==> src/rtl/agc_ctr_pkg.sv <==
// Shared types and defaults for the AGC counter-increment cycle-steal scheduler.
package agc_ctr_pkg;

  localparam int unsigned CTR_NCTR_DEF      = 20;
  localparam logic [11:0] CTR_BASE_ADDR_DEF = 12'o0024;
  localparam int unsigned CTR_IDX_W         = $clog2(CTR_NCTR_DEF);

  typedef enum logic {
    IDLE  = 1'b0,
    STEAL = 1'b1
  } steal_state_e;

endpackage

==> src/rtl/ctr_prio_enc.sv <==
// Lowest-index-first priority encoder: index 0 wins over every other request.
module ctr_prio_enc
  import agc_ctr_pkg::*;
#(
  parameter int unsigned N  = CTR_NCTR_DEF,
  parameter int unsigned IW = CTR_IDX_W
) (
  input  logic [N-1:0]  req_i,
  output logic          valid_o,
  output logic [IW-1:0] idx_o
);

  // Scan from the top down so the lowest set index is the last one written.
  always_comb begin
    // NOTE: outputs get a default before the loop so no path leaves them unassigned (no latch).
    valid_o = 1'b0;
    idx_o   = '0;
    for (int i = int'(N) - 1; i >= 0; i--) begin
      if (req_i[i]) begin
        valid_o = 1'b1;
        idx_o   = IW'(i);
      end
    end
  end

endmodule

==> src/rtl/ctr_steal_sched.sv <==
// Counter-increment cycle-steal scheduler: latches plus/minus pulse edges per
// counter cell and steals whole memory cycles, one at a time, in fixed priority.
module ctr_steal_sched
  import agc_ctr_pkg::*;
#(
  parameter int unsigned NCTR      = CTR_NCTR_DEF,
  parameter logic [11:0] BASE_ADDR = CTR_BASE_ADDR_DEF,
  parameter int unsigned LOSTW     = 8
) (
  input  logic             CLOCK,
  input  logic             SIM_RST_n,
  input  logic [NCTR-1:0]  PINC_REQ,
  input  logic [NCTR-1:0]  MINC_REQ,
  input  logic             CYCLE_END,
  input  logic             INHINC,
  output logic             INKL,
  output logic [11:0]      CTR_ADDR,
  output logic             PINC,
  output logic             MINC,
  output logic             CTR_DONE,
  output logic             PENDING,
  output logic [LOSTW-1:0] LOST_CNT
);

  localparam int unsigned IW = (NCTR > 1) ? $clog2(NCTR) : 1;
  localparam logic [NCTR-1:0] BIT0 = {{(NCTR-1){1'b0}}, 1'b1};

  logic [NCTR-1:0]  req_p_q, req_m_q;
  logic [NCTR-1:0]  pend_p_q, pend_p_d, pend_m_q, pend_m_d;
  steal_state_e     state_q, state_d;
  logic [IW-1:0]    idx_q, idx_d;
  logic             plus_q, plus_d;
  logic             done_q, done_d;
  logic [LOSTW-1:0] lost_q, lost_d;

  logic [NCTR-1:0]  rise_p, rise_m, clr_p, clr_m, cand, keep, cancel, lost_p, lost_m;
  logic             retire, win_valid, win_plus;
  logic [IW-1:0]    win_idx;

  assign rise_p = PINC_REQ & ~req_p_q;
  assign rise_m = MINC_REQ & ~req_m_q;

  // The granted bit is retired on the CYCLE_END that closes its stolen cycle.
  assign retire = (state_q == STEAL) && CYCLE_END;
  assign clr_p  = (retire &&  plus_q) ? (BIT0 << idx_q) : '0;
  assign clr_m  = (retire && !plus_q) ? (BIT0 << idx_q) : '0;

  // Winner candidates exclude the bit being retired so back-to-back grants move on.
  assign cand     = (pend_p_q & ~clr_p) | (pend_m_q & ~clr_m);
  assign win_plus = pend_p_q[win_idx] & ~clr_p[win_idx];

  ctr_prio_enc #(.N(NCTR), .IW(IW)) u_prio (
    .req_i   (cand),
    .valid_o (win_valid),
    .idx_o   (win_idx)
  );

  // Grant/retire sequencing: direction and address are frozen at grant time.
  always_comb begin
    state_d = state_q;
    idx_d   = idx_q;
    plus_d  = plus_q;
    done_d  = 1'b0;
    case (state_q)
      IDLE: begin
        if (CYCLE_END && win_valid && !INHINC) begin
          state_d = STEAL;
          idx_d   = win_idx;
          plus_d  = win_plus;
        end
      end
      STEAL: begin
        if (CYCLE_END) begin
          done_d = 1'b1;
          if (win_valid && !INHINC) begin
            idx_d  = win_idx;
            plus_d = win_plus;
          end else begin
            state_d = IDLE;
          end
        end
      end
      default: state_d = IDLE;
    endcase
  end

  // Pending-bit update: set beats clear, opposite directions cancel except on
  // the counter that holds the grant after this clock, repeat edges are lost.
  always_comb begin
    pend_p_d = (pend_p_q & ~clr_p) | rise_p;
    pend_m_d = (pend_m_q & ~clr_m) | rise_m;
    keep     = (state_d == STEAL) ? (BIT0 << idx_d) : '0;
    cancel   = pend_p_d & pend_m_d & ~keep;
    lost_p   = rise_p & pend_p_q & ~clr_p & ~cancel;
    lost_m   = rise_m & pend_m_q & ~clr_m & ~cancel;
    pend_p_d = pend_p_d & ~cancel;
    pend_m_d = pend_m_d & ~cancel;
    lost_d   = lost_q;
    for (int i = 0; i < int'(NCTR); i++) begin
      if (lost_p[i] && lost_d != '1) lost_d = lost_d + LOSTW'(1);
      if (lost_m[i] && lost_d != '1) lost_d = lost_d + LOSTW'(1);
    end
  end

  // State, edge-detect and pending registers.
  always_ff @(posedge CLOCK or negedge SIM_RST_n) begin
    // NOTE: every register, pending vectors included, is reset so a reset mid-steal leaves no trace.
    if (!SIM_RST_n) begin
      req_p_q  <= '0;
      req_m_q  <= '0;
      pend_p_q <= '0;
      pend_m_q <= '0;
      state_q  <= IDLE;
      idx_q    <= '0;
      plus_q   <= 1'b0;
      done_q   <= 1'b0;
      lost_q   <= '0;
    end else begin
      // NOTE: non-blocking so every register samples pre-edge values.
      req_p_q  <= PINC_REQ;
      req_m_q  <= MINC_REQ;
      pend_p_q <= pend_p_d;
      pend_m_q <= pend_m_d;
      state_q  <= state_d;
      idx_q    <= idx_d;
      plus_q   <= plus_d;
      done_q   <= done_d;
      lost_q   <= lost_d;
    end
  end

  assign INKL     = (state_q == STEAL);
  assign CTR_ADDR = INKL ? (BASE_ADDR + 12'(idx_q)) : 12'd0;
  assign PINC     = INKL &  plus_q;
  assign MINC     = INKL & ~plus_q;
  assign CTR_DONE = done_q;
  assign PENDING  = |(pend_p_q | pend_m_q);
  assign LOST_CNT = lost_q;

endmodule

==> config.mk <==
export PLATFORM = ihp-sg13g2
export DESIGN_NAME = ctr_steal_sched
export DESIGN_NICKNAME = d
export VERILOG_FILES = /design/src/rtl/agc_ctr_pkg.sv /design/src/rtl/ctr_prio_enc.sv /design/src/rtl/ctr_steal_sched.sv
export SDC_FILE = /design/constraint.sdc
export NUM_CORES = 1
export LEC_CHECK = 0
export BUFFER_PORTS_ARGS = -buffer_cell sg13g2_buf_4
export CAP_MARGIN = 15
export CORE_AREA = 20 20 389 208
export CTS_BUF_LIST = sg13g2_buf_8
export DETAILED_ROUTE_END_ITERATION = 10
export DIE_AREA = 0 0 409 228
export PLACE_DENSITY = 0.7
export SYNTH_ARGS = -nofsm -noshare
export SYNTH_HDL_FRONTEND = slang
export SYNTH_SLANG_ARGS = --single-unit
==> constraint.sdc <==
create_clock -name CLOCK -period 18.5 [get_ports CLOCK]
set_input_delay 1.85 -clock CLOCK [delete_from_list [all_inputs] [get_ports CLOCK]]
set_output_delay 1.85 -clock CLOCK [all_outputs]
set_load 0.02 [all_outputs]
==> results.md, run 1 <==
* Max FO, Critical Path at 7
* Metal2 WL at 35,900 um
* # Max-Cap Violations at 0
* Register area at 4700 um^2
* FP Rows at 49
* Post-Synthesis Cell Area at 32,400 um^2
* Critical path arrival at 19,640 ps
* Tot Pwr at 2.46 mW
* Crit share post-route at 1.06
* Clock tree buffer depth at 2
* Tightest Hold Check Type: reg -> reg
* Leakage power at 2260 nW
* Gr ovfl total at 0
* Final hold vios at 0
* Post-layout util at 0.509
* WS Path Type: in -> reg
* Vias post-DR at 21,624
* Most frequent cells in the layout: buf_1 (607), nand2_1 (227), o21ai_1 (205)
* Die W at 409 um
* Final worst slack at -1020 ps
* Simple-Gate Fraction of Synth Area at 0.385
* DRT antenna net count at 0
* Area Overhead vs Synth at 7.46%
* Syn_area_per_cell at 11.7 um^2
* Main combinational cell family by area after synthesis: simple AND/OR/NAND/NOR gates
* Initial antenna violation count at 0
* Chip height at 228 um
* H-tree depth at 4
* HPWL Detailed at 64,600 um
* Status: finished, violations left
* Synth Flop Type: dfrbpq_1
* I/O pin cnt at 69
* Least-Margin Pin Slew at 583 ps
* All-Layer GR Usage at 0.107
* Core area at 68,300 um^2
* Total number of yosys warnings at 1
* Ant diodes at 0
* Synth Instances at 2,761
* Max-fanout violation count at 1
* N_taps at 0
* Post-cts hold buffer count at 0
* CP peak stage delay at 280 ps
* Failing checks: max-fanout violations, negative setup slack
* Critical Path RT at 18,620 ps
* Post-synthesis compound-gate area fraction at 0.219
* FMAX at 51.2 MHz
* Synth area leader: dfrbpq_1
* Final WL at 83,000 um
* Library cells used by synthesis at 45
* Sequential share of the synthesized area at 0.145
* Setup crit start kind: input port
* Initial DRC count at 1,573
* Final #Nets at 3,206
* Num Clock Sinks at 96
* Final Cell Area at 34,800 um^2
* Share of layout cells above drive strength 1 at 0.128
* TritonCTS clock tree: done
* Count of buffers from port buffering at 62
* Worst path most repeated cell: buf_1
* #FFs+latches synth at 96
* First-pass GRT wire length at 124,000 um
* Drt via density at 6.84
* GPL Wtd Cong at 0.526
* Post-route DRC at 0
* CTS clk-pin slew, worst paths at 40 ps
* Final Setup Violations at 8
* Placed Instance Area at 31,400 um^2
* Slew Viols, Final at 0
* Most area-consuming cells after synthesis: dfrbpq_1 (15%), buf_4 (8.3%), a21oi_1 (6.0%)
* Most common cell after layout, fill and taps aside: buf_1
* Mux contribution to synthesized area at 0.0324
* Share of Yosys cell area claimed by the top area cell type at 0.145
* WL Metal4 at 5550 um
* Power Density at 70.7 nW/um^2
* RSZ-0062 raised after global routing: true
* Multi-input gate area at 22,500 um^2
* Initial core utilization at 0.474
* Clk_skew at 13.3 ps
* Xor/xnor share of the synthesized area at 0.0449
* Worst-Skew Late Latency at 240 ps
* Final min period at 19,520 ps
* Detailed Routing Iterations Pass 1 at 5
* Metal3 Routed Length at 40,900 um
* Dpl ws at -1500 ps
* Slowest cell on the critical path: a22oi_1
* Total CTS buffers at 17
* Die area at 93,300 um^2
* Clock root buffer: buf_8
* Final Hold Slack at 370 ps
* Routed length per instance at 26.3 um
* Setup crit end kind: register
* Slew Limit Headroom at 0.768
* Largest net degree at the start of global routing at 17
* Worst VDD drop at 1.89 mV
* Layout fillers at 4,100
* Vias in the first global route at 20,487
==> synth_stat cells, types with 70 or more instances <==
cell type,number
inv_1,125
dfrbpq_1,96
a21o_1,90
nand2_1,244
or2_1,70
nand3_1,112
xnor2_1,70
buf_4,184
nor2_1,184
buf_2,116
nand2b_1,99
buf_1,72
and2_1,119
a221oi_1,78
o21ai_1,205
nor3_1,91
a21oi_1,213
==> where the power goes <==
| group | internal [mW] | switching, mW |
|---|---|---|
| registers | 0.336 | 0.0273 |
| clock network | 0.0670 | 0.0564 |
| logic | 0.783 | 1.19 |
| total | 1.19 | 1.27 |
==> worst max-delay path, delay by kind of cell <==
kind / cells / cell delay [ps]
AND/OR/NAND/NOR: 47 / 6590
AO/OA/AOI/OAI: 36 / 5060
buffers and inverters: 33 / 3900
XOR/XNOR: 9 / 1490
multiplexers: 4 / 700
==> flip-flops by register name, indices dropped and copies added, names as in the netlist <==
| register | flops |
|---|---|
| pend_p_q | 20 |
| LOST_CNT | 8 |
| INKL | 1 |
| req_p_q | 20 |
| plus_q | 1 |
| CTR_DONE | 1 |
| idx_q | 5 |
| req_m_q | 20 |
| pend_m_q | 20 |
==> path summary, 6_finish.rpt <==
check | slack, ps | depth (start not counted) | from | end
max reg2reg | -30 | 129 | idx_q[4] | LOST_CNT[1]
min in group asynchronous | 1810 | 1 | SIM_RST_n | pend_p_q[19]
min reg2reg | 370 | 2 | pend_m_q[10] | pend_m_q[10]
max | -1020 | 129 | CYCLE_END | LOST_CNT[1]
min | 370 | 2 | pend_m_q[10] | pend_m_q[10]
max in group asynchronous | 15630 | 5 | SIM_RST_n | req_p_q[8]
==> metal layers <==
| layer | up-vias | global-route usage | share of wire |
|---|---|---|---|
| Metal3 | 1131 | 0.203 | 0.49 |
| Metal1 | 10331 | - | - |
| Metal2 | 10113 | 0.224 | 0.43 |
| Metal5 | - | 0.00153 | 0.0081 |
| Metal4 | 49 | 0.00256 | 0.067 |
==> per-stage QoR <==
step,instances,TNS [ps]
finish,3160,-7720
global route,3160,-15330
CTS,3016,0
detailed placement,2845,-11580
global placement,2845,-6360
floorplan,2766,-138
==> logic make-up (layout without fill, tap and decap cells) <==
| kind of cell | after synthesis | in the layout |
|---|---|---|
| and+or+nand+nor | 1314 | 1314 |
| AOI/OAI and AO/OA | 670 | 670 |
| buffers and inverters | 527 | 921 |
| xor gates and xnor gates | 100 | 100 |
| DFF | 96 | 96 |
| muxes | 53 | 53 |
| other | 1 | 6 |
==> cell type report <==
type,instances,share of cell area
Clock buffer,17,0.0115
Inverter,126,0.0198
Multi-Input combinational cell,2137,0.648
Sequential cell,96,0.135
Tie cell,6,0.00125
Timing Repair Buffer,778,0.184
==> timing repair <==
item / 4_1_cts / 5_1_grt
pin swaps: 116 / 220
resized for setup: 58 / 115
setup endpoints to repair: 8 / 8
gates cloned: 0 / 0
setup buffers: 154 / 149
No activity file was read; power rests on OpenSTA's default activity.
==> run 2, diff against run 1 <==
--- a/config.mk
+++ b/config.mk
@@ -7,11 +7,13 @@
 export LEC_CHECK = 0
 export BUFFER_PORTS_ARGS = -buffer_cell sg13g2_buf_4
 export CAP_MARGIN = 15
-export CORE_AREA = 20 20 389 208
+export CORE_AREA = 20 20 392 210
 export CTS_BUF_LIST = sg13g2_buf_8
 export DETAILED_ROUTE_END_ITERATION = 10
-export DIE_AREA = 0 0 409 228
+export DIE_AREA = 0 0 412 230
+export GPL_ROUTABILITY_DRIVEN = 0
 export PLACE_DENSITY = 0.7
 export SYNTH_ARGS = -nofsm -noshare
 export SYNTH_HDL_FRONTEND = slang
+export SYNTH_HIERARCHICAL = 1
 export SYNTH_SLANG_ARGS = --single-unit
==> run 2 against run 1 <==
Against the previous run: final cell count fell by 4.4%; clock skew fell by 6.3 ps; maximum frequency rose by 6.3%; sequential cell count did not move; non-clock buffer count fell by 121; via count fell by 3.5%; first-iteration DRC count fell by 16%; the run ends with max-fanout violations unresolved; synthesized cell count rose by 0.83%; sequential share of layout area rose by 0.24 points; area after synthesis rose by 1.8%; clock-buffer cell count did not move.
==> results.md, run 2 <==
* TritonCTS clock tree: done
* Drt via density at 6.90 (+0.87%)
* Post-Synthesis Cell Area at 32,900 um^2 (+1.8%)
* Commonest cells in the netlist: nand2_1 (230), a21oi_1 (223), nor2_1 (206)
* Final hold vios at 0 (unchanged)
* WS Path Type: in -> reg
* Tightest Hold Check Type: reg -> reg
* Sequential share of the synthesized area at 0.143 (-0.00252)
* Vias in the first global route at 19,065 (-6.9%)
* Setup crit end kind: register
* FP Rows at 49 (unchanged)
* Gr ovfl total at 0 (unchanged)
* Synth Flop Type: dfrbpq_1
* Clk_skew at 6.99 ps (-6.30 ps)
* CP peak stage delay at 290 ps (about the same)
* Core area at 68,800 um^2 (+0.78%)
* # Max-Cap Violations at 0 (unchanged)
* HPWL Detailed at 56,800 um (-12%)
* Most area-consuming cells after synthesis: dfrbpq_1 (14%), buf_4 (6.7%), a21oi_1 (6.1%)
* GRT Metal3 Usage at 0.145 (-0.0575)
* Share of Yosys cell area claimed by the top area cell type at 0.143 (-0.00252)
* Main combinational cell family by area after synthesis: simple AND/OR/NAND/NOR gates
* Final #Nets at 3,068 (-4.3%)
* Simple-Gate Fraction of Synth Area at 0.387 (+0.00185)
* Critical Path RT at 18,600 ps (-20 ps)
* Failing checks: max-fanout violations
* Least-Margin Pin Slew at 625 ps (+42.0 ps)
* Library cells used by synthesis at 43 (-4.4%)
* RSZ-0062 raised after global routing: true
* Metal2 usage at 0.224 (about the same)
* Slowest cell on the critical path: or4_1
* DRT antenna net count at 0 (unchanged)
* Synth Instances at 2,784 (+0.83%)
* Setup crit start kind: input port
* Final min period at 18,370 ps (-1160 ps)
* Chip height at 230 um (+0.88%)
* Max FO, Critical Path at 8 (+1)
* Total CTS buffers at 17 (unchanged)
* Clock root buffer: buf_8
* Total number of yosys warnings at 4 (+3)
* CTS clk-pin slew, worst paths at 30 ps (about the same)
* Most common cell after layout, fill and taps aside: buf_1
* Initial DRC count at 1,322 (-16%)
* Count of buffers from port buffering at 62 (unchanged)
* Busiest layer in global routing: Metal2
* Post-synthesis compound-gate area fraction at 0.222 (+0.00332)
* Grt Metal4 use at 0.00241 (-0.000149)
* Area Overhead vs Synth at 3.77%
* Critical path arrival at 18,470 ps (-1170 ps)
* Ant diodes at 0 (unchanged)
* Die area at 94,800 um^2 (+1.6%)
* Worst-Skew Late Latency at 230 ps (about the same)
* Syn_area_per_cell at 11.8 um^2 (+0.93%)
* Slew Limit Headroom at 0.751 (-0.0167)
* Max-fanout violation count at 1 (unchanged)
* First-pass GRT wire length at 110,000 um (-11%)
* Final Setup Violations at 0 (-8)
* Status: finished, violations left
* Clock tree buffer depth at 2 (unchanged)
* All-Layer GR Usage at 0.0906 (-0.0168)
* Post-layout util at 0.497 (-0.0127)
* N_taps at 0 (unchanged)
* Vias post-DR at 20,859 (-3.5%)
* Initial core utilization at 0.479 (+0.00463)
* Routed length per instance at 24.0 um (-8.8%)
* Post-route DRC at 0 (unchanged)
* Xor/xnor share of the synthesized area at 0.0428 (-0.00210)
* Most frequent cells in the layout: buf_1 (512), nand2_1 (205), a21oi_1 (204)
* Crit share post-route at 0.993 (-0.0626)
* I/O pin cnt at 69 (unchanged)
* Detailed Routing Iterations Pass 1 at 5 (unchanged)
* Mux contribution to synthesized area at 0.0313 (-0.00100)
* Share of layout cells above drive strength 1 at 0.124 (-0.00376)
* Die W at 412 um (+0.73%)
* Largest net degree at the start of global routing at 17 (unchanged)
* Worst path most repeated cell: a221oi_1
* Slew Viols, Final at 0 (unchanged)
* Initial antenna violation count at 0 (unchanged)
* #FFs+latches synth at 96 (unchanged)
* Final WL at 72,400 um (-13%)
* H-tree depth at 4 (unchanged)
* Top-count cell post-synth: nand2_1
* Num Clock Sinks at 96 (unchanged)
* Synth area leader: dfrbpq_1
* FMAX at 54.4 MHz (+6.3%)
* Layout fillers at 4,198 (+2.4%)
[run 2: cell count changes in the layout (fill, tap and decap cells not counted), moves of 15 or more]
| cell | delta |
|---|---|
| nor4_1 | +27 |
| nand2_1 | -22 |
| a21oi_1 | +21 |
| buf_2 | -25 |
| nor3_1 | +18 |
| or2_1 | -22 |
| nor2b_1 | -28 |
| inv_1 | -50 |
| buf_1 | -95 |
| nand3_1 | -15 |
| nor2_1 | +23 |
[run 2: path summary, 6_finish.rpt]
check,from,to,slack (ps),cells past startpoint
max,CYCLE_END,LOST_CNT[2],130,114
min in group asynchronous,SIM_RST_n,req_p_q[19],1810,1
min reg2reg,req_p_q[9],pend_p_q[9],350,2
max reg2reg,idx_q[3],LOST_CNT[2],1480,113
min,req_p_q[9],pend_p_q[9],350,2
max in group asynchronous,SIM_RST_n,pend_p_q[10],15560,6
[run 2: logic make-up after synthesis]
family,after synthesis
xor gates and xnor gates,97
DFF,96
muxes,50
buffers and inverters,517
AOI/OAI and AO/OA,688
and+or+nand+nor,1335
other,1
[run 2: per-layer routing]
metal   routed length (um)  part of all wire  vias up
Metal1                   -                 -    10232
Metal2               36400              0.50     9692
Metal3               31200              0.43      924
Metal4                4750             0.066       11
Metal5                  97            0.0013        -
[run 2: timing repair]
action / 4_1_cts / 5_1_grt
pin swaps: 33 / 225
hold buffers: 0 / 0
setup buffers: 37 / 223
setup endpoints to repair: 8 / 8
gates resized for setup: 12 / 177
[run 2: cell type report]
cell class | instances | area (um^2) | share of cell area
repair buffers | 657 | 5510 | 0.161
multi-input cells | 2170 | 23100 | 0.676
tie cells | 6 | 43.5 | 0.00127
flip-flops and latches | 96 | 4700 | 0.138
inverters | 76 | 415 | 0.0122
clock buffers | 17 | 401 | 0.0117
[run 2: metrics by stage]
step	TNS [ps]	setup slack (ps)	hold WS, ps	area (um^2)	std cells
2_1_floorplan	0	260	320	33000	2789
3_3_place_gp	-2650	-561	339	31000	2746
4_1_cts	0	22.1	346	31800	2800
6_report	0	134	349	34200	3022
5_1_grt	-6160	-893	367	34200	3022
3_5_place_dp	-4970	-853	336	31000	2746
[run 2: critical path, delay by kind of cell]
family	cells	cell delay, ps
multiplexers	4	760
XOR/XNOR	5	700
AO/OA/AOI/OAI	29	4520
buffers and inverters	22	2550
AND/OR/NAND/NOR	54	8050
Power of run 2 is not shown: default switching activity piles up to over one toggle a cycle in this logic, so the estimate is an artifact.
==> run 3, diff against run 2 <==
--- a/config.mk
+++ b/config.mk
@@ -6,13 +6,14 @@
 export NUM_CORES = 1
 export LEC_CHECK = 0
 export BUFFER_PORTS_ARGS = -buffer_cell sg13g2_buf_4
-export CAP_MARGIN = 15
+export CAP_MARGIN = 30
 export CORE_AREA = 20 20 392 210
 export CTS_BUF_LIST = sg13g2_buf_8
 export DETAILED_ROUTE_END_ITERATION = 10
 export DIE_AREA = 0 0 412 230
 export GPL_ROUTABILITY_DRIVEN = 0
 export PLACE_DENSITY = 0.7
+export REMOVE_ABC_BUFFERS = 1
 export SYNTH_ARGS = -nofsm -noshare
 export SYNTH_HDL_FRONTEND = slang
 export SYNTH_HIERARCHICAL = 1
==> run 3 against run 2 <==
Against the previous run: the run ends with max-fanout violations, negative setup slack unresolved; clock skew grew 0.69 ps; die area is the same; via count shrank 2.5%; utilization shrank 1.4 points; critical path depth grew 6; hold slack gained 6.6 ps; design area shrank 2.7%; register-to-register slack lost 330 ps; setup slack lost 300 ps; global-route usage grew 0.10 points; clock-buffer cell count is the same.
==> results.md, run 3 (same netlist as run 2, synthesis figures left out) <==
* Total CTS buffers at 17 (unchanged)
* FMAX at 53.6 MHz (-1.6%)
* Slew Viols, Final at 0 (unchanged)
* Worst setup path startpoint: CYCLE_END
* Clock tree buffer depth at 2 (unchanged)
* Metal2 WL at 35,600 um (-2.1%)
* Routed length per instance at 24.0 um (+0.30%)
* I/O pin cnt at 69 (unchanged)
* Area Overhead vs Synth at 0.915%
* Final WL at 71,200 um (-1.7%)
* Die W at 412 um (unchanged)
* Chip height at 230 um (unchanged)
* Slew Limit Headroom at 0.758 (+0.00706)
* Initial antenna violation count at 0 (unchanged)
* All-Layer GR Usage at 0.0916 (+0.00102)
* Least-Margin Pin Slew at 607 ps (-17.7 ps)
* Clock root buffer: buf_8
* Initial DRC count at 1,426 (+7.9%)
* Post-layout util at 0.483 (-0.0137)
* Post-route DRC at 0 (unchanged)
* Share of layout cells above drive strength 1 at 0.0837 (-0.0404)
* Die area at 94,800 um^2 (unchanged)
* Gr ovfl total at 0 (unchanged)
* Final Setup Violations at 2 (+2)
* Setup crit end kind: register
* Final min period at 18,670 ps (+299 ps)
* Grt Metal4 use at 0.00309 (+0.000682)
* Failing checks: max-fanout violations, negative setup slack
* Critical Path RT at 18,600 ps (about the same)
* Crit share post-route at 1.01 (+0.0162)
* Layout fillers at 4,326 (+3.0%)
* Num Clock Sinks at 96 (unchanged)
* R2r startpoint: idx_q[2]
* Post-cts hold buffer count at 0 (unchanged)
* Vias post-DR at 20,342 (-2.5%)
* DRT antenna net count at 0 (unchanged)
* Status: finished, violations left
* Setup crit start kind: input port
* Slowest cell on the critical path: and4_2
* RSZ-0062 raised after global routing: true
* Metal3 Routed Length at 31,700 um (+1.4%)
* TritonCTS clock tree: done
* Initial core utilization at 0.479 (unchanged)
* Core area at 68,800 um^2 (unchanged)
* Drt via density at 6.87 (-0.54%)
* Busiest layer in global routing: Metal2
* Largest net degree at the start of global routing at 17 (unchanged)
* Most common cell after layout, fill and taps aside: buf_1
* Final #Nets at 3,009 (-1.9%)
* Most frequent cells in the layout: buf_1 (490), nand2_1 (222), a21oi_1 (217)
* Metal2 usage at 0.223 (-0.00123)
* N_taps at 0 (unchanged)
* Detailed Routing Iterations Pass 1 at 5 (unchanged)
* FP Rows at 49 (unchanged)
* Final hold vios at 0 (unchanged)
* HP Start: req_p_q[10]
* Tightest Hold Check Type: reg -> reg
* Register area at 4700 um^2 (unchanged)
* Buf+Inv Stages, Crit Path at 29 (+32%)
* GRT Metal3 Usage at 0.149 (+0.00403)
* Vias in the first global route at 19,251 (+0.98%)
* CP peak stage delay at 290 ps (about the same)
* Dpl ws at -881 ps (-28.5 ps)
* # Max-Cap Violations at 0 (unchanged)
* First-pass GRT wire length at 111,000 um (+0.65%)
* Count of buffers from port buffering at 62 (unchanged)
* Multi-input gate area at 22,700 um^2 (-1.6%)
* WL Metal4 at 3960 um (-17%)
* WS Path Type: in -> reg
* Final worst slack at -165 ps (-299 ps)
* Clk_skew at 7.68 ps (+0.691 ps)
* Worst-Skew Late Latency at 240 ps (about the same)
* CP top delay family: simple AND/OR/NAND/NOR gates
* CTS clk-pin slew, worst paths at 30 ps (about the same)
* Max FO, Critical Path at 7 (-1)
* H-tree depth at 4 (unchanged)
* Ant diodes at 0 (unchanged)
* Max-fanout violation count at 1 (unchanged)
* Critical path arrival at 18,770 ps (+300 ps)
* Worst path most repeated cell: buf_1
* HPWL Detailed at 57,600 um (+1.5%)
==> run 3: cell types whose count changed in the layout (fill, tap and decap cells not counted), moves of 7 or more <==
| cell | delta |
|---|---|
| nand2_2 | -17 |
| a21oi_2 | -13 |
| nor4_2 | -7 |
| nand2_1 | +17 |
| nor4_1 | +7 |
| a21o_2 | -11 |
| buf_2 | -34 |
| buf_1 | -22 |
| a21oi_1 | +13 |
| nor2_1 | +9 |
| a21o_1 | +11 |
| nor2_2 | -9 |
==> run 3: worst min-delay path: stages, from the launching register on <==
cell,delay (ps)
dfrbpq_1,170
nand2b_1,80
a21oi_1,60
==> run 3: stage by stage <==
stage	std cells	hold slack (ps)	setup TNS [ps]	area (um^2)
floorplan	2348	320	-10530	27700
finish	2963	355	-263	33200
detailed placement	2806	346	-5200	31500
global placement	2806	341	-2700	31500
CTS	2876	357	0	32400
global route	2963	400	-9020	33200
==> run 3: layout make-up <==
| type | instances | share of cell area |
|---|---|---|
| tie cells | 6 | 0.00131 |
| clock buffers | 17 | 0.0121 |
| inverters | 76 | 0.0124 |
| repair buffers | 598 | 0.149 |
| flip-flops and latches | 96 | 0.141 |
| multi-input cells | 2170 | 0.684 |
==> run 3: repair_timing <==
item                                    in CTS  in global routing
endpoints found under the setup margin       8                  8
hold endpoints to repair                     0                  0
setup buffers                               53                 87
gates resized for setup                      9                 44
pin swaps                                   34                 95
==> run 3: final timing paths <==
check,end,slack [ps],cells past startpoint
setup / recovery,LOST_CNT[2],-170,120
hold reg to reg,pend_p_q[10],360,2
setup reg to reg,LOST_CNT[2],1150,119
min in group asynchronous,req_p_q[19],1800,1
hold / removal,pend_p_q[10],360,2
max in group asynchronous,pend_p_q[5],15570,6
==> run 3: layer usage <==
layer / vias to the layer above / share of wire
Metal2: 9456 / 0.50
Metal4: 6 / 0.056
Metal3: 766 / 0.44
Metal5: - / 0.00017
Metal1: 10114 / -
Power of run 3 is left out for the same reason.
